$ cat config.mk
export PLATFORM = ihp-sg13g2
export DESIGN_NAME = key_debounce
export DESIGN_NICKNAME = d
export VERILOG_FILES = /design/src/rtl/key_debounce.sv
export SDC_FILE = /design/constraint.sdc
export NUM_CORES = 1
export LEC_CHECK = 0
export BUFFER_PORTS_ARGS = -buffer_cell sg13g2_buf_2
export CORE_MARGIN = 25
export CORE_UTILIZATION = 62
export DETAILED_ROUTE_END_ITERATION = 6
export GPL_ROUTABILITY_DRIVEN = 0
export PLACE_DENSITY = 0.82
export SYNTH_ARGS = -nofsm -noshare
export SYNTH_HDL_FRONTEND = slang
export SYNTH_SLANG_ARGS = --single-unit
$ cat constraint.sdc
create_clock -name clk -period 1.75 [get_ports clk]
set_input_delay 0.0875 -clock clk [delete_from_list [all_inputs] [get_ports clk]]
set_output_delay 0.0875 -clock clk [all_outputs]
set_load 0.01 [all_outputs]
$ cat src/rtl/key_debounce.sv
// rtl/key_debounce.sv - synchronised, per-key debounced push-button conditioner
// Emits a clean level plus single-cycle press, release and auto-repeat pulses.
module key_debounce #(
  parameter int N_KEYS        = 4,
  parameter int ACTIVE_LOW    = 1,
  parameter int DEB_CYCLES    = 1000000,
  parameter int HOLD_CYCLES   = 25000000,
  parameter int REPEAT_CYCLES = 5000000
) (
  input  logic              clk,
  input  logic              rst,
  input  logic [N_KEYS-1:0] key_in,
  output logic [N_KEYS-1:0] key_state,
  output logic [N_KEYS-1:0] key_press,
  output logic [N_KEYS-1:0] key_release,
  output logic [N_KEYS-1:0] key_repeat,
  output logic              any_press
);

  localparam int HMAX = (HOLD_CYCLES > REPEAT_CYCLES) ? HOLD_CYCLES : REPEAT_CYCLES;
  localparam int DW   = (DEB_CYCLES > 0) ? $clog2(DEB_CYCLES + 1) : 1;
  localparam int HW   = (HMAX > 0) ? $clog2(HMAX + 1) : 1;

  localparam logic [DW-1:0] DEB_LAST  = DW'((DEB_CYCLES > 0) ? DEB_CYCLES - 1 : 0);
  localparam logic [HW-1:0] HOLD_LAST = HW'((HOLD_CYCLES > 0) ? HOLD_CYCLES - 1 : 0);
  localparam logic [HW-1:0] REP_LAST  = HW'((REPEAT_CYCLES > 0) ? REPEAT_CYCLES - 1 : 0);
  localparam logic [N_KEYS-1:0] IDLE_LVL = (ACTIVE_LOW != 0) ? '1 : '0;

  typedef enum logic [1:0] {
    S_IDLE,
    S_PRESS_DB,
    S_PRESSED,
    S_RELEASE_DB
  } state_t;

  logic [N_KEYS-1:0] sync1_q, sync2_q;
  logic [N_KEYS-1:0] p;

  state_t          state_q [N_KEYS];
  state_t          state_d [N_KEYS];
  logic [DW-1:0]   dcnt_q  [N_KEYS];
  logic [DW-1:0]   dcnt_d  [N_KEYS];
  logic [HW-1:0]   hcnt_q  [N_KEYS];
  logic [HW-1:0]   hcnt_d  [N_KEYS];

  // rep_phase: 0 = waiting out the initial hold, 1 = in the repeat cadence
  logic [N_KEYS-1:0] rep_phase_q,   rep_phase_d;
  logic [N_KEYS-1:0] key_state_q,   key_state_d;
  logic [N_KEYS-1:0] key_press_q,   key_press_d;
  logic [N_KEYS-1:0] key_release_q, key_release_d;
  logic [N_KEYS-1:0] key_repeat_q,  key_repeat_d;
  logic              any_press_q,   any_press_d;

  assign p = sync2_q ^ IDLE_LVL;

  always_comb begin
    key_state_d   = key_state_q;
    rep_phase_d   = rep_phase_q;
    key_press_d   = '0;
    key_release_d = '0;
    key_repeat_d  = '0;
    for (int i = 0; i < N_KEYS; i++) begin
      state_d[i] = state_q[i];
      dcnt_d[i]  = dcnt_q[i];
      hcnt_d[i]  = hcnt_q[i];
      case (state_q[i])
        S_IDLE: begin
          if (p[i]) begin
            state_d[i] = S_PRESS_DB;
            dcnt_d[i]  = '0;
          end
        end
        S_PRESS_DB: begin
          if (!p[i]) begin
            state_d[i] = S_IDLE;
          end else if (dcnt_q[i] == DEB_LAST) begin
            state_d[i]     = S_PRESSED;
            key_state_d[i] = 1'b1;
            key_press_d[i] = 1'b1;
            hcnt_d[i]      = '0;
            rep_phase_d[i] = 1'b0;
          end else begin
            dcnt_d[i] = dcnt_q[i] + 1'b1;
          end
        end
        S_PRESSED: begin
          if (!p[i]) begin
            state_d[i] = S_RELEASE_DB;
            dcnt_d[i]  = '0;
          end else if (HOLD_CYCLES > 0) begin
            if (hcnt_q[i] == (rep_phase_q[i] ? REP_LAST : HOLD_LAST)) begin
              key_repeat_d[i] = 1'b1;
              hcnt_d[i]       = '0;
              rep_phase_d[i]  = 1'b1;
            end else begin
              hcnt_d[i] = hcnt_q[i] + 1'b1;
            end
          end
        end
        S_RELEASE_DB: begin
          // hcnt and phase are left untouched so a rejected glitch resumes the schedule
          if (p[i]) begin
            state_d[i] = S_PRESSED;
          end else if (dcnt_q[i] == DEB_LAST) begin
            state_d[i]       = S_IDLE;
            key_state_d[i]   = 1'b0;
            key_release_d[i] = 1'b1;
          end else begin
            dcnt_d[i] = dcnt_q[i] + 1'b1;
          end
        end
        default: begin
          state_d[i] = S_IDLE;
        end
      endcase
    end
    any_press_d = |key_press_d;
  end

  always_ff @(posedge clk) begin
    if (rst) begin
      sync1_q       <= IDLE_LVL;
      sync2_q       <= IDLE_LVL;
      rep_phase_q   <= '0;
      key_state_q   <= '0;
      key_press_q   <= '0;
      key_release_q <= '0;
      key_repeat_q  <= '0;
      any_press_q   <= 1'b0;
      for (int i = 0; i < N_KEYS; i++) begin
        state_q[i] <= S_IDLE;
        dcnt_q[i]  <= '0;
        hcnt_q[i]  <= '0;
      end
    end else begin
      sync1_q       <= key_in;
      sync2_q       <= sync1_q;
      rep_phase_q   <= rep_phase_d;
      key_state_q   <= key_state_d;
      key_press_q   <= key_press_d;
      key_release_q <= key_release_d;
      key_repeat_q  <= key_repeat_d;
      any_press_q   <= any_press_d;
      for (int i = 0; i < N_KEYS; i++) begin
        state_q[i] <= state_d[i];
        dcnt_q[i]  <= dcnt_d[i];
        hcnt_q[i]  <= hcnt_d[i];
      end
    end
  end

  assign key_state   = key_state_q;
  assign key_press   = key_press_q;
  assign key_release = key_release_q;
  assign key_repeat  = key_repeat_q;
  assign any_press   = any_press_q;

endmodule

==> results.cfg, run 1 <==
[power_and_ir_drop]
pwr_density_cell_nw_per_um2 = 448
leakage_nw = 706
power_w = 0.0109
ir_drop_v = 0.00722

[grt]
grt_pass1_vias = 9250
grt_use_total = 0.0789
antenna_found_initial = 0
grt_pass1_wl_um = 55100
grt_max_degree = 9
overflow = 0

[synthesis]
syn_area_um2 = 21500
yosys_register_bits = 217
synth.most_common_cell = dfrbpq_1
synth_top_area_cell = dfrbpq_1
avgSynthCellArea_um2 = 16.3
synth.distinct_cells = 36
synth_common_cells = dfrbpq_1, nor2_1, o21ai_1, a21oi_1, xnor2_1
synthFlopType = dfrbpq_1
yosysWarnings = 1
yosysSeqAreaShare = 0.494
synth_top_area_frac = 0.494
syn_inst = 1322
synthTopCellsByArea = dfrbpq_1, nor2_1, xnor2_1

[timing]
period_share = 0.916
setup_violations = 0
finalSetupTns_ns = 0
max_slew.worst_pin.slew_ns = 0.378
drv_slew = 0
slew_headroom = 0.849
fin_crit_ns = 1.60
rsz0062_at_grt = false
drv_fanout = 0
fmax_mhz = 624
final.setup_skew_ns = 0.00738
hold_violations = 0

[layout]
area.growth.synth_to_final_pct = 13.2
seq_area_um2 = 10600
finalNonFillerCells = 1568
final_util = 0.723
multi_input_area_um2 = 9530
fin_area_um2 = 24400
drive_gt1_frac = 0.0523
fillers = 1514
nets = 1574
antennaDiodeCount = 0

[die]
fp.coreArea_um2 = 33700
start_util = 0.639
tap_cells = 0
fp-row-count = 48
die_w_um = 236
io_pins = 23
die_h_um = 236
dieArea_um2 = 55900

[place]
portBuffers = 22
place_hpwl_um = 24000
dpl_cell_area_um2 = 22800
dpl.cell_count = 1528

[flow_run]
cap_violations = 0

[setup_path]
crit_path_end_kind = register
crit_family = simple AND/OR/NAND/NOR gates
cp_data_arrival_time_ns = 1.78
required_ns = 1.92
slowest_stage = nor4_2
critPathKind = register to register
start_kind = register
worstPathCellList = nand3_1 > or4_1 > nor4_2 > nor2_1 > a22oi_1 > buf_1 > a21oi_1
slowest_delay_ns = 0.33
path_buf_inv = 1
cp_max_fo = 7

[clocking]
h-tree-depth = 2
worstSkewPairLatency_ns = 0.30
cts_max_path_buffers = 3
cts_sinks = 217
cts_post_setup_buffers_inserted = 0
clk_pin_slew_ns = 0.03
clockRootBuffer = buf_8
cts_tree = done
numCtsBuffers = 33

[routing]
drc = 0
drt_iter0_markers = 495
wl_um = 32700
ant_nets = 0
num_vias = 9274
drt-wirelength-per-cell_um = 20.8
vias_per_cell = 5.91
first_pass_iters = 5

[hold_path]
hp-class = register to register

[run_status]
outcome = finished clean
## sequential cells by signal (all words and copies together) (netlist names)
register / cells
key_release: 4
key_press: 4
rep_phase_q: 4
any_press: 1
hcnt_q: 100
key_repeat: 4
state_q: 8
sync1_q: 4
sync2_q: 4
key_state: 4
dcnt_q: 80
## cell families (layout without fill, tap and decap cells)
| logic type | count (synthesis) | after routing | synth area share |
|---|---|---|---|
| other | 1 | 217 | 0.000337 |
| XOR/XNOR | 122 | 122 | 0.0822 |
| flip-flops | 217 | 217 | 0.494 |
| AO/OA/AOI/OAI | 192 | 192 | 0.0823 |
| multiplexers | 5 | 5 | 0.00421 |
| AND/OR/NAND/NOR | 620 | 620 | 0.273 |
| buffers and inverters | 165 | 195 | 0.0639 |
## layout by cell type (no fill, tap or decap), types with 47 or more instances in the layout
| master | synthesis | layout |
|---|---|---|
| dfrbpq_1 | 217 | 217 |
| tiehi | 1 | 217 |
| nor2_1 | 162 | 162 |
| o21ai_1 | 93 | 93 |
| a21oi_1 | 88 | 88 |
| xnor2_1 | 76 | 76 |
| nand2_1 | 73 | 73 |
| buf_1 | 69 | 72 |
| inv_1 | 54 | 55 |
| nand3_1 | 55 | 55 |
| nor3_1 | 47 | 47 |
## final cells by class
class                           instances  share of cell area
Multi-Input combinational cell        939               0.391
Inverter                               54              0.0121
Timing Repair Buffer                  106              0.0372
Tie cell                              217              0.0646
Sequential cell                       217               0.436
Clock buffer                           34              0.0588
Clock inverter                          1            0.000223
## final timing paths
kind / start / endpoint / slack, ns / cells after the start
min: sync1_q[1] / sync2_q[1] / 0.28 / 1
max: dcnt_q[2][17] / hcnt_q[2][8] / 0.15 / 7
max reg2reg: dcnt_q[2][17] / hcnt_q[2][8] / 0.15 / 7
min reg2reg: sync1_q[1] / sync2_q[1] / 0.28 / 1
## report_power, final
part,total [W],internal (W),switching (W)
logic,0.000188,0.0000493,0.000138
clock network,0.00398,0.00260,0.00138
registers,0.00675,0.00673,0.0000150
## metrics by stage
| stage | hold slack (ns) | worst slack, ns |
|---|---|---|
| after global routing | 0.281 | 0.0188 |
| final | 0.279 | 0.148 |
| after CTS | 0.278 | 0.109 |
| after global placement | 0.253 | 0.202 |
| after detailed placement | 0.253 | 0.146 |
| after floorplan | 0.193 | 0.342 |
## timing repair
action / CTS / global route
gates resized for setup: 0 / 1
hold buffers: 5 / 0
endpoints found under the setup margin: 0 / 11
endpoints found under the hold margin: 6 / 0
## worst reg2reg max path, stage by stage, from the launching register on
cell	delay, ns
dfrbpq_1	0.20
nand3_1	0.11
or4_1	0.24
nor4_2	0.33
nor2_1	0.15
a22oi_1	0.18
buf_1	0.20
a21oi_1	0.06
## per-layer routing
metal   wire (um)  global-route usage
Metal2      18900               0.213
Metal3      13000               0.113
Metal4        840            0.000708
Metal5          0                   0
(Power assumes the default switching activity.)
==> run 2: changes to the inputs <==
clock period = 1.5 ns   (was 1.75 ns; I/O delays follow)
==> run 2 against run 1 <==
Compared with the run above:
- fmax grew 12%
- clock power grew 17%
- via count grew 2.5%
- routed wire length grew 4.4%
- highest routed layer is now Metal5
- critical path type unchanged
- clock skew shrank 0.0022 ns
==> results.cfg, run 2 (synthesis results as in run 1) <==
[clocking]
numCtsBuffers = 33
cts_tree = done
clockRootBuffer = buf_8
worstSkewPairLatency_ns = 0.30
h-tree-depth = 2
cts_sinks = 217
cts_max_path_buffers = 3
clk_pin_slew_ns = 0.03

[timing]
max_slew.worst_pin.slew_ns = 0.325
drv_fanout = 0
finalSetupTns_ns = 0
hold_violations = 0
hold-worst-slack_ns = 0.281
slew_headroom = 0.871
fin_crit_ns = 1.43
setup_violations = 0
fmax_mhz = 702
period_share = 0.950
rsz0062_at_grt = true
drv_slew = 0
final.setup_skew_ns = 0.00518

[layout]
seq_area_um2 = 10600
largest-register = hcnt_q
largest_reg_flops = 100
antennaDiodeCount = 0
nets = 1645
reg_top3 = hcnt_q: 100 flops, dcnt_q: 80 flops, state_q: 8 flops
area.growth.synth_to_final_pct = 16.1
mostFrequentLayoutCell = tiehi
drive_gt1_frac = 0.0696
multi_input_area_um2 = 9590
mostFrequentLayoutCells = tiehi, dfrbpq_1, nor2_1, buf_1, o21ai_1
fillers = 1498

[setup_path]
required_ns = 1.68
worstPathCellList = nand3_1 > nor4_2 > and4_2 > buf_1 > o21ai_1 > nor2_1 > mux2_1
slowest_delay_ns = 0.29
slowest_stage = and4_2
cp_max_fo = 7
cp_data_arrival_time_ns = 1.60
critPathKind = register to register
path_buf_inv = 1
start_kind = register
crit_family = simple AND/OR/NAND/NOR gates
crit_path_end_kind = register

[routing]
first_pass_iters = 5
vias_per_cell = 5.80
wl_metal3_um = 12700
wl_metal2_um = 20100
num_vias = 9503
drc = 0
ant_nets = 0
routed-wl-metal4_um = 1300
drt-wirelength-per-cell_um = 20.8
wl_um = 34100
drt_iter0_markers = 560

[grt]
grt_pass1_vias = 9385
grt_use_total = 0.0817
grt_max_degree = 9
antenna_found_initial = 0
grt_pass1_wl_um = 56600
overflow = 0

[die]
start_util = 0.639
die_w_um = 236
fp.coreArea_um2 = 33700
io_pins = 23
fp-row-count = 48
dieArea_um2 = 55900
tap_cells = 0
die_h_um = 236

[power_and_ir_drop]
p_int_w = 0.0110
ir_drop_v = 0.00838
combPwrFrac = 0.018
p_switching_w = 0.00179
pwr_density_cell_nw_per_um2 = 510
sw_frac_of_total = 0.140
leakage_nw = 670
seqPwrFrac = 0.618
p_clk_frac = 0.364

[hold_path]
hp-class = register to register

[run_status]
outcome = finished clean

[place]
place_hpwl_um = 24600
portBuffers = 22

[flow_run]
cap_violations = 0
[run 2: cell types whose count changed in the layout (fill, tap and decap cells not counted), sizes merged]
| cell | previous run | this run |
|---|---|---|
| buf | 135 | 206 |
[run 2: layout make-up]
type / instances / share of cell area
sequential: 217 / 0.425
multi-input combinational: 939 / 0.384
tie: 217 / 0.0630
timing repair buffer: 177 / 0.0587
clock buffer: 34 / 0.0573
inverter: 54 / 0.0118
clock inverter: 1 / 0.000218
[run 2: worst paths after layout]
check                 from            to  slack, ns  depth (start not counted)
max          dcnt_q[3][16]  hcnt_q[3][4]       0.07                          7
min             sync1_q[3]    sync2_q[3]       0.28                          1
max reg2reg  dcnt_q[3][16]  hcnt_q[3][4]       0.07                          7
min reg2reg     sync1_q[3]    sync2_q[3]       0.28                          1
[run 2: stage by stage]
stage           util  std cells  power (W)  instance area [um^2]  setup WS, ns
4_1_cts        0.733       1614     0.0128                 24700       0.00755
3_3_place_gp   0.686       1570    0.00814                 23100        0.0456
6_report       0.742       1639     0.0127                 25000        0.0748
2_1_floorplan      -       1538    0.00808                 23100        0.0918
5_1_grt        0.742       1639     0.0130                 25000       -0.0289
3_5_place_dp   0.686       1570    0.00814                 23100      -0.00847
[run 2: per-layer routing]
layer / up-vias / part of all wire / GRT usage
Metal3: 252 / 0.37 / 0.110
Metal2: 4157 / 0.59 / 0.228
Metal5: - / 0.00026 / 0
Metal4: 3 / 0.038 / 0.00126
Metal1: 5091 / - / -
[run 2: power by group through the flow]
stage	clock network, W	logic [W]	registers [W]
6_report	0.00464	0.000225	0.00787
5_1_grt	0.00490	0.000261	0.00787
4_1_cts	0.00471	0.000215	0.00787
3_5_place_dp	0	0.000205	0.00794
3_3_place_gp	0	0.000201	0.00794
2_1_floorplan	0	0.000149	0.00793
[run 2: worst reg2reg max path, stage delays in order, from the launching register on]
cell and delay [ns]:
dfrbpq_1 0.22, nand3_1 0.13, nor4_2 0.14, and4_2 0.29
buf_1 0.10, o21ai_1 0.12, nor2_1 0.12, mux2_1 0.18
[run 2: repair_timing]
item                                    CTS  global route
setup buffers                             4            25
endpoints found under the setup margin   12            85
pin swaps                                 3            20
gates resized for setup                   1            26
hold buffers                              5             0
endpoints found under the hold margin     6             0
==> run 3: changes to the inputs <==
RECOVER_POWER = 50   (was default)
==> run 3 against run 2 <==
Compared with the run above:
- die area did not move
- count of clock-buffer cells in the layout did not move
- largest cell class unchanged
- critical endpoint is now rep_phase_q[2]
- cell area fell by 0.14%
- clock power barely moved
==> results.cfg, run 3 (synthesis results as in run 1) <==
[routing]
drt-wirelength-per-cell_um = 20.8
ant_nets = 0
vias_per_cell = 5.83
first_pass_iters = 5
wl_metal2_um = 20100
drt_iter0_markers = 544
drc = 0
routed-wl-metal4_um = 1330
top_layer_used = Metal4
wl_um = 34200
num_vias = 9548
wl_metal3_um = 12700

[clocking]
cts_sinks = 217
clk_pin_slew_ns = 0.03
worstSkewPairLatency_ns = 0.30
cts_tree = done
h-tree-depth = 2
numCtsBuffers = 33
clockRootBuffer = buf_8
cts_max_path_buffers = 3

[grt]
grt_max_degree = 9
antenna_found_initial = 0
grt_pass1_wl_um = 56600
grt_use_total = 0.0817
grt_pass1_vias = 9385
overflow = 0

[setup_path]
start_kind = register
crit_path_end_kind = register
cp_data_arrival_time_ns = 1.60
critPathKind = register to register
cp_max_fo = 8
r2r_slack_ns = 0.08
required_ns = 1.68
r2r_cells = 8

[hold_path]
hp-class = register to register
min_path_cells = 1

[die]
fp-row-count = 48
tap_cells = 0
die_h_um = 236
start_util = 0.639
dieArea_um2 = 55900
fp.coreArea_um2 = 33700
io_pins = 23
die_w_um = 236

[timing]
hold_violations = 0
setup_violations = 0
drv_fanout = 0
final.setup_skew_ns = 0.00581
max_slew.worst_pin.slew_ns = 0.329
drv_slew = 0
fin_ws_ns = 0.0759
slew_headroom = 0.869
fmax_mhz = 702
hold-worst-slack_ns = 0.281
period_share = 0.949
fin_crit_ns = 1.42
rsz0062_at_grt = true

[place]
place_hpwl_um = 24600
dp_slack_ns = -0.00847
portBuffers = 22

[power_and_ir_drop]
leakage_nw = 668
pwr_density_cell_nw_per_um2 = 510
power_w = 0.0127
ir_drop_v = 0.00841

[layout]
reg_top3 = hcnt_q: 100 flops, dcnt_q: 80 flops, state_q: 8 flops
antennaDiodeCount = 0
mostFrequentLayoutCell = tiehi
mostFrequentLayoutCells = tiehi, dfrbpq_1, nor2_1, buf_1, o21ai_1
largest_reg_flops = 100
nets = 1645
area.growth.synth_to_final_pct = 15.9
largest-register = hcnt_q
drive_gt1_frac = 0.0580

[flow_run]
cap_violations = 0

[run_status]
outcome = finished clean
run 3: where the power goes:
| group | internal (W) | switching, W | total [W] |
|---|---|---|---|
| Sequential | 0.00786 | 0.0000165 | 0.00787 |
| Combinational | 0.0000581 | 0.000164 | 0.000222 |
| Clock | 0.00304 | 0.00161 | 0.00465 |
| Total | 0.0110 | 0.00179 | 0.0127 |
run 3: routing by layer:
metal	vias to the layer above	GRT usage
Metal1	5094	-
Metal3	266	0.110
Metal5	-	0
Metal4	0	0.00126
Metal2	4188	0.228
run 3: final cells by class:
class                   count  area, um^2
flip-flops and latches    217       10600
multi-input cells         939        9590
fillers                  1510        8740
tie cells                 217        1570
clock buffers              34        1430
repair buffers            177        1430
inverters                  54         294
clock inverters             1        5.44
run 3: worst max-delay path, cell delays in order (launching register included):
cell and delay, ns:
dfrbpq_1 0.21, nand3_1 0.12, or4_1 0.21, nor4_2 0.17, buf_4 0.16, nor2_1 0.05, buf_1 0.14, o21ai_1 0.13
and2_1 0.11
run 3: through the flow:
stage / TNS, ns / cells / cell area [um^2] / util
after floorplan: 0 / 1538 / 23100 / -
after global placement: 0 / 1570 / 23100 / 0.686
after detailed placement: -0.0185 / 1570 / 23100 / 0.686
after CTS: 0 / 1614 / 24700 / 0.733
after global routing: -0.169 / 1639 / 25000 / 0.741
final: 0 / 1639 / 25000 / 0.741
run 3: timing repair:
action                                  CTS  global route
pin swaps                                 3            20
cloned                                    0             0
hold buffers                              5             0
hold endpoints to repair                  6             0
endpoints found under the setup margin   12            85
setup buffers                             4            25
gates resized for setup                   1            26
run 3: final timing paths:
check	startpoint	end
worst max-delay path	dcnt_q[2][16]	rep_phase_q[2]
worst min register to register	sync1_q[3]	sync2_q[3]
worst max register to register	dcnt_q[2][16]	rep_phase_q[2]
worst min-delay path	sync1_q[3]	sync2_q[3]
